[config.mk]
export PLATFORM = asap7
export DESIGN_NAME = uart_rx_flat
export DESIGN_NICKNAME = d
export VERILOG_FILES = /design/src/rtl/uart_rx_if.sv /design/src/rtl/uart_rx.sv /design/src/flat_wrapper.sv
export SDC_FILE = /design/constraint.sdc
export NUM_CORES = 1
export LEC_CHECK = 0
export BUFFER_PORTS_ARGS = -buffer_cell BUFx2_ASAP7_75t_R
export CAP_MARGIN = 15
export CORE_AREA = 2 2 18.2 18.4
export CORNER = BC
export DETAILED_ROUTE_END_ITERATION = 8
export DIE_AREA = 0 0 20.2 20.4
export GPL_ROUTABILITY_DRIVEN = 0
export PLACE_DENSITY = 0.45
export SYNTH_ARGS = -nofsm -noshare
export SYNTH_HDL_FRONTEND = slang
export SYNTH_SLANG_ARGS = --single-unit
[constraint.sdc]
# times in ps, capacitances in fF
create_clock -name clk -period 260 [get_ports clk]
set_input_delay 13 -clock clk [delete_from_list [all_inputs] [get_ports clk]]
set_output_delay 13 -clock clk [all_outputs]
set_load 1 [all_outputs]
[src/rtl/uart_rx_if.sv]
// Host-side bus of the UART receiver: FIFO read port, sticky error flags and interrupt.
// Combinational view of receiver state; the host pops by pulsing rd_en, no backpressure toward rx.
interface uart_rx_if;
    logic       rd_en;
    logic       err_clr;
    logic [7:0] rd_data;
    logic       rx_valid;
    logic       full;
    logic       overrun;
    logic       frame_err;
    logic       irq;

    modport master (
        output rd_en, err_clr,
        input  rd_data, rx_valid, full, overrun, frame_err, irq
    );
    modport slave (
        input  rd_en, err_clr,
        output rd_data, rx_valid, full, overrun, frame_err, irq
    );
endinterface

[src/rtl/uart_rx.sv]
// 8N1 UART receiver with a first-word fall-through receive FIFO and sticky error flags.
// Byte visible 2+HALF+9*CPB+1 cycles after the rx fall; a full FIFO drops the byte and sets overrun.
module uart_rx #(
    parameter int CLK_FREQ   = 10_000_000,
    parameter int BAUD       = 9600,
    parameter int FIFO_DEPTH = 8
) (
    input  logic     clk,
    input  logic     rst_n,
    input  logic     rx,
    uart_rx_if.slave bus
);
    localparam int CPB  = CLK_FREQ / BAUD;
    localparam int HALF = CPB / 2;
    localparam int CW   = (CPB > 2) ? $clog2(CPB) : 1;
    localparam int PW   = (FIFO_DEPTH > 1) ? $clog2(FIFO_DEPTH) : 1;
    localparam int NW   = (FIFO_DEPTH > 0) ? $clog2(FIFO_DEPTH + 1) : 1;

    localparam logic [CW-1:0] C_HALF_M1 = CW'(HALF - 1);
    localparam logic [CW-1:0] C_CPB_M1  = CW'(CPB - 1);
    localparam logic [PW-1:0] C_LAST    = PW'(FIFO_DEPTH - 1);
    localparam logic [NW-1:0] C_DEPTH   = NW'(FIFO_DEPTH);

    if (FIFO_DEPTH < 1) begin : g_bad_depth
        $error("uart_rx: FIFO_DEPTH must be at least 1");
    end
    if (CPB < 2) begin : g_bad_cpb
        $error("uart_rx: CLK_FREQ/BAUD must be at least 2");
    end

    typedef enum logic [1:0] {IDLE, START, DATA, STOP} state_t;

    logic          r_sync1, r_sync2;
    state_t        r_state;
    logic [CW-1:0] r_cnt;
    logic [2:0]    r_bit;
    logic [7:0]    r_shift;
    logic [7:0]    r_mem [FIFO_DEPTH];
    logic [PW-1:0] r_head, r_tail;
    logic [NW-1:0] r_count;
    logic          r_overrun, r_frame_err;

    logic w_rx_s, w_stop_smp, w_push, w_frame, w_empty, w_full, w_pop, w_wr, w_drop;

    always_ff @(posedge clk or negedge rst_n) begin
        if (!rst_n) begin
            r_sync1 <= 1'b1;
            r_sync2 <= 1'b1;
        end else begin
            r_sync1 <= rx;
            r_sync2 <= r_sync1;
        end
    end
    assign w_rx_s = r_sync2;

    // r_cnt counts down to the next sample point: HALF into the start bit, then one CPB per bit.
    always_ff @(posedge clk or negedge rst_n) begin
        if (!rst_n) begin
            r_state <= IDLE;
            r_cnt   <= '0;
            r_bit   <= '0;
            r_shift <= '0;
        end else begin
            case (r_state)
                IDLE: begin
                    if (!w_rx_s) begin
                        r_state <= START;
                        r_cnt   <= C_HALF_M1;
                    end
                end
                START: begin
                    if (r_cnt != '0) begin
                        r_cnt <= r_cnt - 1'b1;
                    end else if (w_rx_s) begin
                        r_state <= IDLE;
                    end else begin
                        r_state <= DATA;
                        r_cnt   <= C_CPB_M1;
                        r_bit   <= '0;
                    end
                end
                DATA: begin
                    if (r_cnt != '0) begin
                        r_cnt <= r_cnt - 1'b1;
                    end else begin
                        r_shift <= {w_rx_s, r_shift[7:1]};
                        r_cnt   <= C_CPB_M1;
                        if (r_bit == 3'd7) r_state <= STOP;
                        else               r_bit   <= r_bit + 1'b1;
                    end
                end
                STOP: begin
                    if (r_cnt != '0) r_cnt   <= r_cnt - 1'b1;
                    else             r_state <= IDLE;
                end
                default: r_state <= IDLE;
            endcase
        end
    end

    assign w_stop_smp = (r_state == STOP) && (r_cnt == '0);
    assign w_push     = w_stop_smp && w_rx_s;
    assign w_frame    = w_stop_smp && !w_rx_s;
    assign w_empty    = (r_count == '0);
    assign w_full     = (r_count == C_DEPTH);
    assign w_pop      = bus.rd_en && !w_empty;
    // A pop in the push cycle frees the slot, so a full FIFO still accepts the byte.
    assign w_wr       = w_push && (!w_full || w_pop);
    assign w_drop     = w_push && w_full && !w_pop;

    always_ff @(posedge clk) begin
        if (w_wr) r_mem[r_tail] <= r_shift;
    end

    always_ff @(posedge clk or negedge rst_n) begin
        if (!rst_n) begin
            r_head  <= '0;
            r_tail  <= '0;
            r_count <= '0;
        end else begin
            if (w_wr)  r_tail <= (r_tail == C_LAST) ? '0 : r_tail + 1'b1;
            if (w_pop) r_head <= (r_head == C_LAST) ? '0 : r_head + 1'b1;
            if (w_wr && !w_pop)      r_count <= r_count + 1'b1;
            else if (!w_wr && w_pop) r_count <= r_count - 1'b1;
        end
    end

    always_ff @(posedge clk or negedge rst_n) begin
        if (!rst_n) begin
            r_overrun   <= 1'b0;
            r_frame_err <= 1'b0;
        end else begin
            if (w_drop)           r_overrun <= 1'b1;
            else if (bus.err_clr) r_overrun <= 1'b0;
            if (w_frame)          r_frame_err <= 1'b1;
            else if (bus.err_clr) r_frame_err <= 1'b0;
        end
    end

    assign bus.rd_data   = w_empty ? 8'h00 : r_mem[r_head];
    assign bus.rx_valid  = !w_empty;
    assign bus.full      = w_full;
    assign bus.overrun   = r_overrun;
    assign bus.frame_err = r_frame_err;
    assign bus.irq       = !w_empty | r_overrun | r_frame_err;
endmodule
[src/flat_wrapper.sv]
// flat-port wrapper written by rule: the top's interface ports become plain ports
module uart_rx_flat 
#(
    parameter int CLK_FREQ   = 10_000_000,
    parameter int BAUD       = 9600,
    parameter int FIFO_DEPTH = 8
)
  (clk, rst_n, rx, bus_rd_en, bus_err_clr, bus_rd_data, bus_rx_valid, bus_full, bus_overrun, bus_frame_err, bus_irq);
  uart_rx_if bus_i ();
  input  logic clk;
  input  logic rst_n;
  input  logic rx;
  input wire logic [$bits(bus_i.rd_en)-1:0] bus_rd_en;
  input wire logic [$bits(bus_i.err_clr)-1:0] bus_err_clr;
  output wire logic [$bits(bus_i.rd_data)-1:0] bus_rd_data;
  output wire logic [$bits(bus_i.rx_valid)-1:0] bus_rx_valid;
  output wire logic [$bits(bus_i.full)-1:0] bus_full;
  output wire logic [$bits(bus_i.overrun)-1:0] bus_overrun;
  output wire logic [$bits(bus_i.frame_err)-1:0] bus_frame_err;
  output wire logic [$bits(bus_i.irq)-1:0] bus_irq;
  assign bus_i.rd_en = bus_rd_en;
  assign bus_i.err_clr = bus_err_clr;
  assign bus_rd_data = bus_i.rd_data;
  assign bus_rx_valid = bus_i.rx_valid;
  assign bus_full = bus_i.full;
  assign bus_overrun = bus_i.overrun;
  assign bus_frame_err = bus_i.frame_err;
  assign bus_irq = bus_i.irq;
  uart_rx #(.CLK_FREQ(CLK_FREQ), .BAUD(BAUD), .FIFO_DEPTH(FIFO_DEPTH)) u_core (.clk(clk), .rst_n(rst_n), .rx(rx), .bus(bus_i));
endmodule
-- Yosys cells after proc, flatten, opt, wreduce, memory -nomap -nowiden
Memories as Yosys holds them, arrays and structs flattened.
Cells that the tools add are included.
Widths: inputs -> output; s select.
- RAM bits: 64
- bits in read-only memories: 0
- latch bits: 0
- memories: 1
- register bits: 38
- output and inout bits: 13
- magnitude comparators: 0
- $mul: 0
- equal/unequal tests: 16
- shifts and indexed selects: 0
- $add $sub $neg: 6
- muxes and demuxes: 28
- bitwise operators: 3
- reduce and logical (&&, ||, !) cells: 27
- div/mod/pow operators: 0
- memories (name ; depth ; width ; read ports ; clocked after Yosys merged registers in ; write ports ; line ; RTL):
    u_core.r_mem ; 8 ; 8 ; 1 ; 0 ; 1 ; uart_rx.sv:38 ; logic [7:0] r_mem [FIFO_DEPTH];
- operators by type and width (operator ; number):
    $mux 11 ; 5
    $pmux 11 s4 ; 1
    $mux 3 ; 6
    $mux 2 ; 6
    $ne 2x2->1 const B ; 6
    $logic_not 11->1 ; 1
    $reduce_bool 11->1 ; 1
    $sub 11x1->11 const B ; 1
    $reduce_and 5->1 ; 2
    $add 3x1->3 const B ; 3
    $eq 3x3->1 const B ; 3
    $logic_and 1x1->1 ; 9
    $mux 4 ; 2
    $mux 8 ; 1
    $pmux 2 s4 ; 1
    $reduce_bool 2->1 ; 4
    $pmux 3 s2 ; 1
    $logic_not 1->1 ; 5
    $mux 1 ; 5
    $add 4x1->4 const B ; 1
    $eq 2x2->1 const B ; 2
    $eq 4x4->1 const B ; 1
    $logic_not 4->1 ; 1
    $ne 2x1->1 const B ; 2
    9 further kinds ; 10

-- Longest topological paths before layout
Gate-level depths: netlist of the first run.
- depth in word-level cells: 9
- depth in mapped cells: 10
- mapped depth without buffers: 9

-- Worst setup path before layout of the first run
Ideal clock, no wire load.
- path type: register -> register
- from: reg u_core.r_cnt[5]
- to: reg u_core.r_count[2]
- buffers on the path: 1
- stages on the path, launching flop included: 11
- path slack: 10.2 ps
- data required time: 245.3 ps
- arrival time: 235.1 ps
- cell sequence: DFFASRHQNx1 AND4x1 BUFx6f AND4x2 AND2x2 NAND2x1 FAx1 INVx1 AND4x2 AO21x1 XNOR2x2
- cells in the longest elaborated chain, start to end: 7
- RTL lines (item ; line ; RTL):
    start: declaration ; uart_rx.sv:35 ; logic [CW-1:0] r_cnt;
    start signal: assignment ; uart_rx.sv:73 ; r_cnt <= r_cnt - 1'b1;
    start signal: assignment ; uart_rx.sv:84 ; r_cnt <= r_cnt - 1'b1;
    start signal: assignment ; uart_rx.sv:93 ; if (r_cnt != '0) r_cnt <= r_cnt - 1'b1;
    $logic_not 11->1 (*) ; uart_rx.sv:101 ; assign w_stop_smp = (r_state == STOP) && (r_cnt == '0);
    $logic_and 1x1->1 (*) ; uart_rx.sv:101 ;
    $logic_and 1x1->1 (*) ; uart_rx.sv:102 ; assign w_push = w_stop_smp && w_rx_s;
    $logic_and 1x1->1 (*) ; uart_rx.sv:108 ; assign w_wr = w_push && (!w_full || w_pop);
    $logic_not 1->1 ; uart_rx.sv:124 ; else if (!w_wr && w_pop) r_count <= r_count - 1'b1;
    $logic_and 1x1->1 ; uart_rx.sv:124 ;
    $reduce_bool 2->1 (no line) ; - ;
    end signal: assignment ; uart_rx.sv:123 ; if (w_wr && !w_pop) r_count <= r_count + 1'b1;
    end signal: assignment ; uart_rx.sv:124 ;
    end: declaration ; uart_rx.sv:40 ; logic [NW-1:0] r_count;
Mark *: on every way between the ends. The rest lies on a longest branch, timed or not.
A chain may end at the register's enable or synchronous reset.

-- Worst setup path after layout of the first run
- from: reg u_core.r_head[0]
- to: out bus_rd_data[1]
- cells in the longest elaborated chain, start to end: 2
- RTL lines (item ; line ; RTL):
    start: declaration ; uart_rx.sv:39 ; logic [PW-1:0] r_head, r_tail;
    start signal: assignment ; uart_rx.sv:122 ; if (w_pop) r_head <= (r_head == C_LAST) ? '0 : r_head + 1'b1;
    $mem_v2 8x8 ; - ;
    $mux 8 ; uart_rx.sv:140 ; assign bus.rd_data = w_empty ? 8'h00 : r_mem[r_head];
    end: declaration ; flat_wrapper.sv:15 ; output wire logic [$bits(bus_i.rd_data)-1:0] bus_rd_data;
Every way passes these cells.

==> results of run 1 <==
[cell usage in the layout (no fill, tap or decap), types with 3 or more instances in the layout]
master       count
NOR2x1           9
OR3x1           11
AOI21x1         77
OR2x2            3
AO21x1          27
AND4x1           5
DFFASRHQNx1     38
XNOR2x2          8
BUFx4            9
OA21x2          15
BUFx2           29
NAND3x1          6
DFFHQNx1        64
OA211x2         33
OAI21x1          5
NAND2x1         43
TIEHIx1         38
BUFx3           20
AND4x2           5
AO32x1           7
AND2x2          84
INVx1           54
AND3x1          17
OR5x1            5
[final cells by class]
cell class,count,area (µm²),area share
well taps,120,3.50,0.0412
multi-input cells,372,38.5,0.453
flip-flops and latches,102,33.1,0.389
clock inverters,5,0.700,0.00823
inverters,55,2.42,0.0285
tie cells,38,1.66,0.0196
repair buffers,49,3.99,0.0470
clock buffers,11,1.17,0.0137
[state kept, by name, indices dropped and copies added, names as in the netlist]
signal / flops
u_core.r_sync2: 1
u_core.bus.overrun: 1
u_core.r_sync1: 1
u_core.r_state: 2
u_core.r_head: 3
u_core.r_shift: 8
u_core.r_cnt: 11
u_core.r_tail: 3
u_core.r_mem: 64
u_core.r_bit: 3
u_core.r_count: 4
u_core.bus.frame_err: 1
[metal layers]
layer  GRT usage  up-vias  wire [µm]
M7             0        -          0
M6             0        0          0
M5       0.00955        0         20
M4        0.0132       15         74
M3        0.0995      131        808
M2         0.112     2895        701
M1             -     1995          -
[cells by family after synthesis]
family / after synthesis / synth area share
other: 1 / 0.000567
buffers and inverters: 92 / 0.0727
XOR/XNOR: 8 / 0.0166
AND/OR/NAND/NOR: 196 / 0.238
adder cells (fa/ha/maj): 1 / 0.00264
AO/OA/AOI/OAI: 167 / 0.241
flip-flops: 102 / 0.428
[per-stage QoR]
stage	area, µm²	setup slack, ps	utilization	power (µW)
finish	85.0	12.3	0.325	1450
global route	85.0	1.53	0.325	1510
CTS	84.9	8.31	0.325	1460
detailed placement	82.0	24.1	0.313	1110
global placement	82.0	25.6	0.313	1110
floorplan	78.8	10.2	-	1010
[power by group]
part / internal [µW] / switching, µW / total [µW]
clock: 122 / 223 / 345
sequential: 559 / 29.5 / 589
combinational: 268 / 250 / 518
total: 949 / 502 / 1450
[worst max-delay path, delay by kind of cell, from the launching register on]
family | cells | cell delay [ps]
AO/OA/AOI/OAI | 2 | 55
buffers and inverters | 2 | 42
flip-flops | 1 | 49
AND/OR/NAND/NOR | 2 | 29
[path summary, 6_finish.rpt]
kind | startpoint | endpoint | slack (ps) | cells past startpoint
setup / recovery | u_core.r_head[0] | bus_rd_data[1] | 12 | 6
hold / removal | rst_n | u_core.r_cnt[1] | 4 | 4
setup reg to reg | u_core.r_cnt[9] | u_core.r_count[2] | 19 | 9
hold reg to reg | u_core.r_sync1 | u_core.r_sync2 | 31 | 1
max in group asynchronous | rst_n | u_core.r_count[1] | 194 | 5
min in group clk | bus_rd_en | u_core.bus.overrun | 5 | 4
[what timing repair did]
action | in CTS | in global routing
setup endpoints to repair | 8 | 1
setup buffers | 3 | 0
endpoints found under the hold margin | 39 | 0
pin swaps | 0 | 0
gates resized for setup | 0 | 2
hold buffers | 11 | 0
==> flow_metrics.env, run 1 <==
export IMPL_vias=5036
export IMPL_cts_buffers=9
export IMPL_die_w_um=20.2
export IMPL_post_route_period_util=0.953
export IMPL_synthDistinctLibCells=35
export IMPL_yosys_register_bits=102
export IMPL_antennaDiodeCount=0
export IMPL_ys_seq_area_frac=0.428
export IMPL_worstMarginPinSlew_ps=99.2
export IMPL_yosys_area_top_type="DFFHQNx1"
export IMPL_path_clk_slew_ps=24
export IMPL_critical_path_class="flip-flop to primary output"
export IMPL_ioPinCount=18
export IMPL_cp_slowest_cell="DFFASRHQNx1"
export IMPL_async_reset_ff_frac=0.373
export IMPL_fp_dieH_um=20.4
export IMPL_maxCapViolCount=0
export IMPL_path_max_fanout=38
export IMPL_synth_common_cells="AND2x2, AOI21x1, DFFHQNx1, INVx1, NAND2x1"
export IMPL_rsz0062_at_grt="false"
export IMPL_setup_violations=0
export IMPL_fillers=1211
export IMPL_hpwlAfterDp_um=1160
export IMPL_slowest_delay_ps=49
export IMPL_slew_headroom=0.690
export IMPL_synth_area_per_cell_um2=0.136
export IMPL_ctsLongestPathBuffers=2
export IMPL_drive_gt1_frac=0.342
export IMPL_start_kind="flip-flop"
export IMPL_drt_iter0_markers=70
export IMPL_grt_pass1_vias=4727
export IMPL_dr_pass1_iters=3
export IMPL_dp_cells=722
export IMPL_grt_overflow=0
export IMPL_cts_sinks=102
export IMPL_netlist_area_leader_share=0.242
export IMPL_crit_top_cell="OA211x2"
export IMPL_final_antenna_net_count=0
export IMPL_cts_htree_levels=3
export IMPL_area_delta_synth_final_pct=10.1
export IMPL_p_per_area_nw_per_um2=17100
export IMPL_fin_nets=633
export IMPL_ir_drop_v=0.00826
export IMPL_crit_chain="BUFx10 -> NAND2x1 -> OA211x2 -> OR3x1 -> OA211x2 -> BUFx2"
export IMPL_synth_warnings=1
export IMPL_grt_max_degree=39
export IMPL_power_leakage_uw=0.0535
export IMPL_drcViolationCount=0
export IMPL_cts_root_buffer="BUFx4"
export IMPL_synthesis_area_um2=77.2
export IMPL_clk_latency_ps=52
export IMPL_cp_required_ps=247
export IMPL_synth_area_leaders="DFFHQNx1, DFFASRHQNx1, AOI21x1, AND2x2, OA211x2"
export IMPL_hold_class="input pin to asynchronous set/reset pin"
export IMPL_row_count=60
export IMPL_worst_hold_slack_ps=4.34
export IMPL_status="finished clean"
export IMPL_tns_ps=0
export IMPL_io_buffers=17
export IMPL_cp_arrival_ps=235
export IMPL_fin_worst_skew_ps=5.12
export IMPL_core_area_um2=262
export IMPL_final_cells=752
export IMPL_start_util=0.295
export IMPL_synth_most_common_cell="AND2x2"
export IMPL_end_kind="primary output"
export IMPL_dieArea_um2=412
export IMPL_wl_per_cell_um=2.13
export IMPL_grt_pass1_wl_um=2540
export IMPL_slew_violations=0
export IMPL_synthCells=567
export IMPL_synth_flop_cell="DFFHQNx1"
export IMPL_fmax_ghz=4.04
export IMPL_global_route_usage_total=0.0483
export IMPL_hold_viol_final=0
export IMPL_period_needed_ps=248
export IMPL_via_per_inst=6.70
export IMPL_cts_tree="built"
export IMPL_totalWireLength_um=1600
No activity file was read; power rests on OpenSTA's default activity.
==> run 2, diff against run 1 <==
ABC_AREA = 1   (was not set)
CORE_AREA = 2 2 18.5 18.7   (was 2 2 18.2 18.4)
DIE_AREA = 0 0 20.5 20.7   (was 0 0 20.2 20.4)
==> run 2 against run 1 <==
Effect of this change: setup slack got worse by 2.1 ps; utilization increased by 0.89 points; clock-buffer cell count grew 1; die area up 3.0%; clock power rose by 13%; routed wire length rose by 5.4%; fmax down 0.82%; cell count is 7.7% higher; flip-flop and latch count stayed put; sequential power down 13%; combinational power fell by 97%; register-to-register slack got worse by 7 ps; largest power group unchanged.
==> flow_metrics.env, run 2 <==
export IMPL_ff_latch_area_um2=33.1
export IMPL_synthesis_area_um2=79.9
export IMPL_drcViolationCount=0
export IMPL_final_cells=810
export IMPL_row_count=61
export IMPL_grt_pass1_vias=4856
export IMPL_status="finished clean"
export IMPL_min_from="bus_rd_en"
export IMPL_cts_root_buffer="BUFx4"
export IMPL_dr_pass1_iters=3
export IMPL_ioPinCount=18
export IMPL_hold_viol_final=0
export IMPL_synth_area_per_cell_um2=0.133
export IMPL_largest_register_ffs=64
export IMPL_fin_worst_skew_ps=5.60
export IMPL_final_common_cell="NOR2x1"
export IMPL_grt_pass1_wl_um=2640
export IMPL_end_kind="primary output"
export IMPL_synthDistinctLibCells=34
export IMPL_grt_use_m4=0.0135
export IMPL_yosys_register_bits=102
export IMPL_pwr_share_clk=0.424
export IMPL_worstMarginPinSlew_ps=106
export IMPL_io_buffers=17
export IMPL_switchingPower_uw=235
export IMPL_hold_class="input pin to flip-flop"
export IMPL_place_area_um2=86.2
export IMPL_largest_register="u_core.r_mem"
export IMPL_top_regs="u_core.r_mem (64), u_core.r_cnt (11), u_core.r_shift (8)"
export IMPL_cp_required_ps=247
export IMPL_power_leakage_uw=0.0543
export IMPL_final_cell_mix="NOR2x1, DFFHQNx1, INVx1"
export IMPL_p_per_area_nw_per_um2=10200
export IMPL_clk_latency_ps=53
export IMPL_seq_power_share=0.557
export IMPL_setup_violations=0
export IMPL_grt_overflow=0
export IMPL_synth_most_common_cell="NOR2x1"
export IMPL_netlist_area_leader_share=0.234
export IMPL_cts_buffers=9
export IMPL_start_util=0.296
export IMPL_rsz0062_at_grt="false"
export IMPL_synth_flop_cell="DFFHQNx1"
export IMPL_fillers=1262
export IMPL_die_w_um=20.5
export IMPL_crit_chain="INVx1 -> AO21x1 -> AO221x1 -> OA211x2 -> BUFx2"
export IMPL_vias=5237
export IMPL_ctsLongestPathBuffers=2
export IMPL_fin_nets=689
export IMPL_sw_frac_of_total=0.257
export IMPL_final_antenna_net_count=0
export IMPL_tns_ps=0
export IMPL_slowest_delay_ps=64
export IMPL_period_needed_ps=250
export IMPL_worst_hold_slack_ps=1.71
export IMPL_ys_seq_area_frac=0.414
export IMPL_maxCapViolCount=0
export IMPL_synth_area_leaders="DFFHQNx1, DFFASRHQNx1, NOR2x1, OA21x2, NAND2x1"
export IMPL_combPwrFrac=0.019
export IMPL_busiest_layer="M2"
export IMPL_cts_sinks=102
export IMPL_drive_gt1_frac=0.273
export IMPL_crit_path_start="u_core.r_head[2]"
export IMPL_area_delta_synth_final_pct=13.0
export IMPL_async_reset_ff_frac=0.373
export IMPL_start_kind="flip-flop"
export IMPL_path_clk_slew_ps=23
export IMPL_post_route_period_util=0.961
export IMPL_synth_warnings=1
export IMPL_grtUsagem3=0.0956
export IMPL_final_area_um2=90.3
export IMPL_m2_usage=0.120
export IMPL_dieArea_um2=424
export IMPL_critical_path_class="flip-flop to primary output"
export IMPL_multi_input_area_um2=41.7
export IMPL_fp_dieH_um=20.7
export IMPL_slew_violations=0
export IMPL_wl_per_cell_um=2.09
export IMPL_global_route_usage_total=0.0492
export IMPL_antennaDiodeCount=0
export IMPL_hpwlAfterDp_um=1220
export IMPL_totalWireLength_um=1690
export IMPL_grt_max_degree=25
export IMPL_cp_arrival_ps=237
export IMPL_yosys_area_top_type="DFFHQNx1"
export IMPL_ir_drop_v=0.00406
export IMPL_dp_cells=773
export IMPL_cts_htree_levels=3
export IMPL_synth_common_cells="NOR2x1, DFFHQNx1, INVx1, NAND2x1, OA21x2"
export IMPL_slew_headroom=0.669
export IMPL_r2r_start="u_core.r_count[0]"
export IMPL_p_total_uw=917
export IMPL_fmax_ghz=4.00
export IMPL_internal_power_uw=682
export IMPL_cp_slowest_cell="DFFASRHQNx1"
export IMPL_drt_iter0_markers=80
export IMPL_path_max_fanout=9
export IMPL_via_per_inst=6.47
export IMPL_cts_tree="built"
export IMPL_core_area_um2=270
export IMPL_synthCells=602
run 2: changes by cell type after synthesis, moves of 10 or more:
cell	change
OA21x2	+38
AND3x1	-15
NOR2x1	+120
AO221x1	+14
OR4x1	+16
OA211x2	-25
INVx2	+10
NAND2x2	+13
BUFx2	-10
NAND2x1	+13
AND2x2	-75
AOI21x1	-54
run 2: logic make-up after synthesis:
logic type	share of synthesized area
other	0.000547
AND/OR/NAND/NOR	0.294
buffers and inverters	0.0670
flip-flops	0.414
XOR/XNOR	0.0181
AO/OA/AOI/OAI	0.204
adder cells (fa/ha/maj)	0.00255
run 2: repair_timing:
| action | CTS | global route |
|---|---|---|
| resized for setup | 1 | 2 |
| endpoints found under the hold margin | 24 | 0 |
| hold buffers | 13 | 0 |
| setup buffers | 0 | 8 |
| setup endpoints to repair | 8 | 6 |
run 2: power groups by stage:
stage | Combinational, µW | Clock [µW] | Sequential (µW)
after CTS | 17.7 | 401 | 511
after floorplan | 6.73 | 0 | 531
after global routing | 19.1 | 417 | 511
final | 17.5 | 389 | 511
after global placement | 13.8 | 0 | 531
after detailed placement | 13.8 | 0 | 531
run 2: stage by stage:
step                setup slack (ps)  utilization
floorplan                       6.39            -
global route                   0.282        0.334
global placement                9.68        0.319
CTS                             2.63        0.331
detailed placement              6.62        0.319
finish                          10.3        0.334
run 2: area by class of cell:
| class | count | share of cell area |
|---|---|---|
| multi-input combinational | 402 | 0.462 |
| sequential | 102 | 0.366 |
| timing repair buffer | 55 | 0.0494 |
| inverter | 75 | 0.0397 |
| tap | 122 | 0.0394 |
| tie | 38 | 0.0184 |
| clock buffer | 12 | 0.0176 |
| clock inverter | 4 | 0.00711 |
run 2: critical path, delay by kind of cell (launching register included):
| family | cells | cell delay, ps |
|---|---|---|
| buffers and inverters | 2 | 50 |
| flip-flops | 1 | 64 |
| AO/OA/AOI/OAI | 3 | 71 |
run 2: metal layers:
layer / routed length [µm] / part of all wire / vias up
M4: 95 / 0.056 / 20
M5: 24 / 0.014 / 0
M1: - / - / 2078
M3: 815 / 0.48 / 159
M7: 0 / 0 / -
M6: 0 / 0 / 0
M2: 756 / 0.45 / 2980
run 2: path summary, 6_finish.rpt:
| kind | slack (ps) | endpoint | cells past startpoint |
|---|---|---|---|
| max | 10 | bus_rd_data[1] | 5 |
| min | 2 | u_core.r_head[1] | 4 |
| max reg2reg | 12 | u_core.r_count[2] | 8 |
| min reg2reg | 32 | u_core.r_sync2 | 1 |
| max in group asynchronous | 209 | u_core.r_sync1 | 5 |
| min in group asynchronous | 9 | u_core.r_cnt[9] | 5 |
==> run 3, diff against run 2 <==
CORE_AREA = 2 2 17.3 17.5   (was 2 2 18.5 18.7)
DIE_AREA = 0 0 19.3 19.5   (was 0 0 20.5 20.7)
PLACE_DENSITY = 0.5   (was 0.45)
==> run 3 against run 2 <==
Effect of this change: combinational power up 6%; via count is essentially flat; clock power up 8.2%; register-to-register slack about the same; utilization rose by 5.3 points; power rose by 3.6%; clock-buffer cell count increased by 1; flip-flop and latch count is the same; sequential share of layout area grew 0.47 points; critical endpoint is now u_core.r_count[2]; highest routed layer unchanged.
==> flow_metrics.env, run 3 (synthesis results as in run 2) <==
export IMPL_drcViolationCount=0
export IMPL_top_regs="u_core.r_mem (64), u_core.r_cnt (11), u_core.r_shift (8)"
export IMPL_cts_htree_levels=3
export IMPL_row_count=56
export IMPL_ir_drop_v=0.00325
export IMPL_antennaDiodeCount=0
export IMPL_grt_max_degree=26
export IMPL_final_antenna_net_count=0
export IMPL_path_max_fanout=5
export IMPL_period_needed_ps=249
export IMPL_clk_latency_ps=52
export IMPL_core_area_um2=230
export IMPL_dr_pass1_iters=2
export IMPL_area_delta_synth_final_pct=11.5
export IMPL_cts_sinks=102
export IMPL_final_util=0.387
export IMPL_slew_violations=0
export IMPL_dr_wl_m4_um=86
export IMPL_start_kind="flip-flop"
export IMPL_die_w_um=19.3
export IMPL_grt_overflow=0
export IMPL_slew_headroom=0.690
export IMPL_drt_iter0_markers=129
export IMPL_dieArea_um2=376
export IMPL_grt_pass1_vias=4899
export IMPL_cts_root_buffer="BUFx4"
export IMPL_status="finished clean"
export IMPL_rsz0062_at_grt="false"
export IMPL_post_route_period_util=0.959
export IMPL_final_area_um2=89.1
export IMPL_hold_class="input pin to asynchronous set/reset pin"
export IMPL_fin_nets=681
export IMPL_p_per_area_nw_per_um2=10700
export IMPL_ioPinCount=18
export IMPL_tns_ps=0
export IMPL_cts_tree="built"
export IMPL_maxCapViolCount=0
export IMPL_global_route_usage_total=0.0543
export IMPL_fillers=1139
export IMPL_dp_slack_ps=12.9
export IMPL_critical_path_class="flip-flop to flip-flop"
export IMPL_grt_pass1_wl_um=2610
export IMPL_setup_violations=0
export IMPL_fp_dieH_um=19.5
export IMPL_power_leakage_uw=0.0533
export IMPL_routed_wl_m3_um=786
export IMPL_drive_gt1_frac=0.265
export IMPL_path_clk_slew_ps=25
export IMPL_worstMarginPinSlew_ps=99.3
export IMPL_end_kind="flip-flop"
export IMPL_cp_required_ps=298
export IMPL_hpwlAfterDp_um=1180
export IMPL_final_common_cell="NOR2x1"
export IMPL_cts_setup_buffers=0
export IMPL_wl_m2_um=780
export IMPL_cp_arrival_ps=287
export IMPL_wl_per_cell_um=2.11
export IMPL_ctsLongestPathBuffers=2
export IMPL_setup_slack_ps=10.5
export IMPL_fin_worst_skew_ps=5.20
export IMPL_final_cell_mix="NOR2x1, DFFHQNx1, INVx1"
export IMPL_largest_register_ffs=64
export IMPL_vias=5242
export IMPL_ff_latch_area_um2=33.1
export IMPL_start_util=0.347
export IMPL_rrSetupSlack_ps=11
export IMPL_totalWireLength_um=1670
export IMPL_fmax_ghz=4.01
export IMPL_cts_buffers=9
export IMPL_multi_input_area_um2=41.6
export IMPL_largest_register="u_core.r_mem"
export IMPL_via_per_inst=6.62
export IMPL_io_buffers=17
export IMPL_hold_viol_final=0
export IMPL_place_area_um2=85.6
## run 3: changes by cell type in the layout (fill, tap and decap cells not counted)
cell / before / now
INVx6: 3 / 2
INVx5: 1 / 0
INVx3: 1 / 2
NOR2x2: 4 / 3
INVx4: 0 / 1
BUFx4f: 3 / 2
INVx1: 62 / 61
BUFx3: 23 / 14
BUFx24: 1 / 2
BUFx6f: 1 / 0
CKINVDCx6p67: 1 / 0
INVx2: 11 / 12
BUFx2: 30 / 33
NOR2x1: 127 / 128
## run 3: area by class of cell
type,count,share of cell area
clock buffer,13,0.0227
clock inverter,3,0.00262
inverter,75,0.0404
multi-input combinational,402,0.467
sequential,102,0.371
tap,112,0.0366
tie,38,0.0186
timing repair buffer,47,0.0407
## run 3: per-layer routing
metal  GRT usage  vias to the layer above  part of all wire
M3         0.103                      149              0.47
M7             0                        -                 0
M5        0.0123                        0             0.012
M1             -                     2062                 -
M6             0                        0                 0
M4        0.0118                       16             0.051
M2         0.138                     3015              0.47
## run 3: path summary, 6_finish.rpt
check | startpoint | to | cells after the start
setup / recovery | u_core.r_cnt[1] | u_core.r_count[2] | 10
hold / removal | rst_n | u_core.r_sync2 | 5
setup reg to reg | u_core.r_cnt[1] | u_core.r_count[2] | 10
hold reg to reg | u_core.r_sync1 | u_core.r_sync2 | 1
max in group asynchronous | rst_n | u_core.r_bit[0] | 6
min in group clk | rx | u_core.r_sync1 | 5
## run 3: power breakdown
part | total (µW) | leakage, µW | internal (µW) | switching [µW]
combinational | 18.5 | 0.0386 | 5.39 | 13.1
clock | 421 | 0.00194 | 210 | 211
sequential | 511 | 0.0128 | 510 | 0.843
## run 3: repair_timing
action                                 4_1_cts  5_1_grt
resized for setup                            1        1
hold buffers                                16        0
setup endpoints to repair                    8        1
pin swaps                                    0        0
endpoints found under the hold margin       42        0
## run 3: worst max-delay path, cell delays in order, from the launching register on
cell and delay [ps]:
DFFASRHQNx1 56, NAND2x2 21, NOR2x2 19, NAND3x2 20, NOR3x2 17, NAND3x2 21
FAx1 18, INVx1 16, AOI21x1 10, AOI21x1 11, XOR2x2 25
## run 3: per-stage QoR
step | power [µW] | hold WS, ps | std cells
global placement | 545 | 14.3 | 760
floorplan | 538 | -12.8 | 639
detailed placement | 545 | 14.2 | 760
global route | 974 | 4.94 | 792
CTS | 958 | 3.70 | 792
finish | 950 | 6.68 | 792
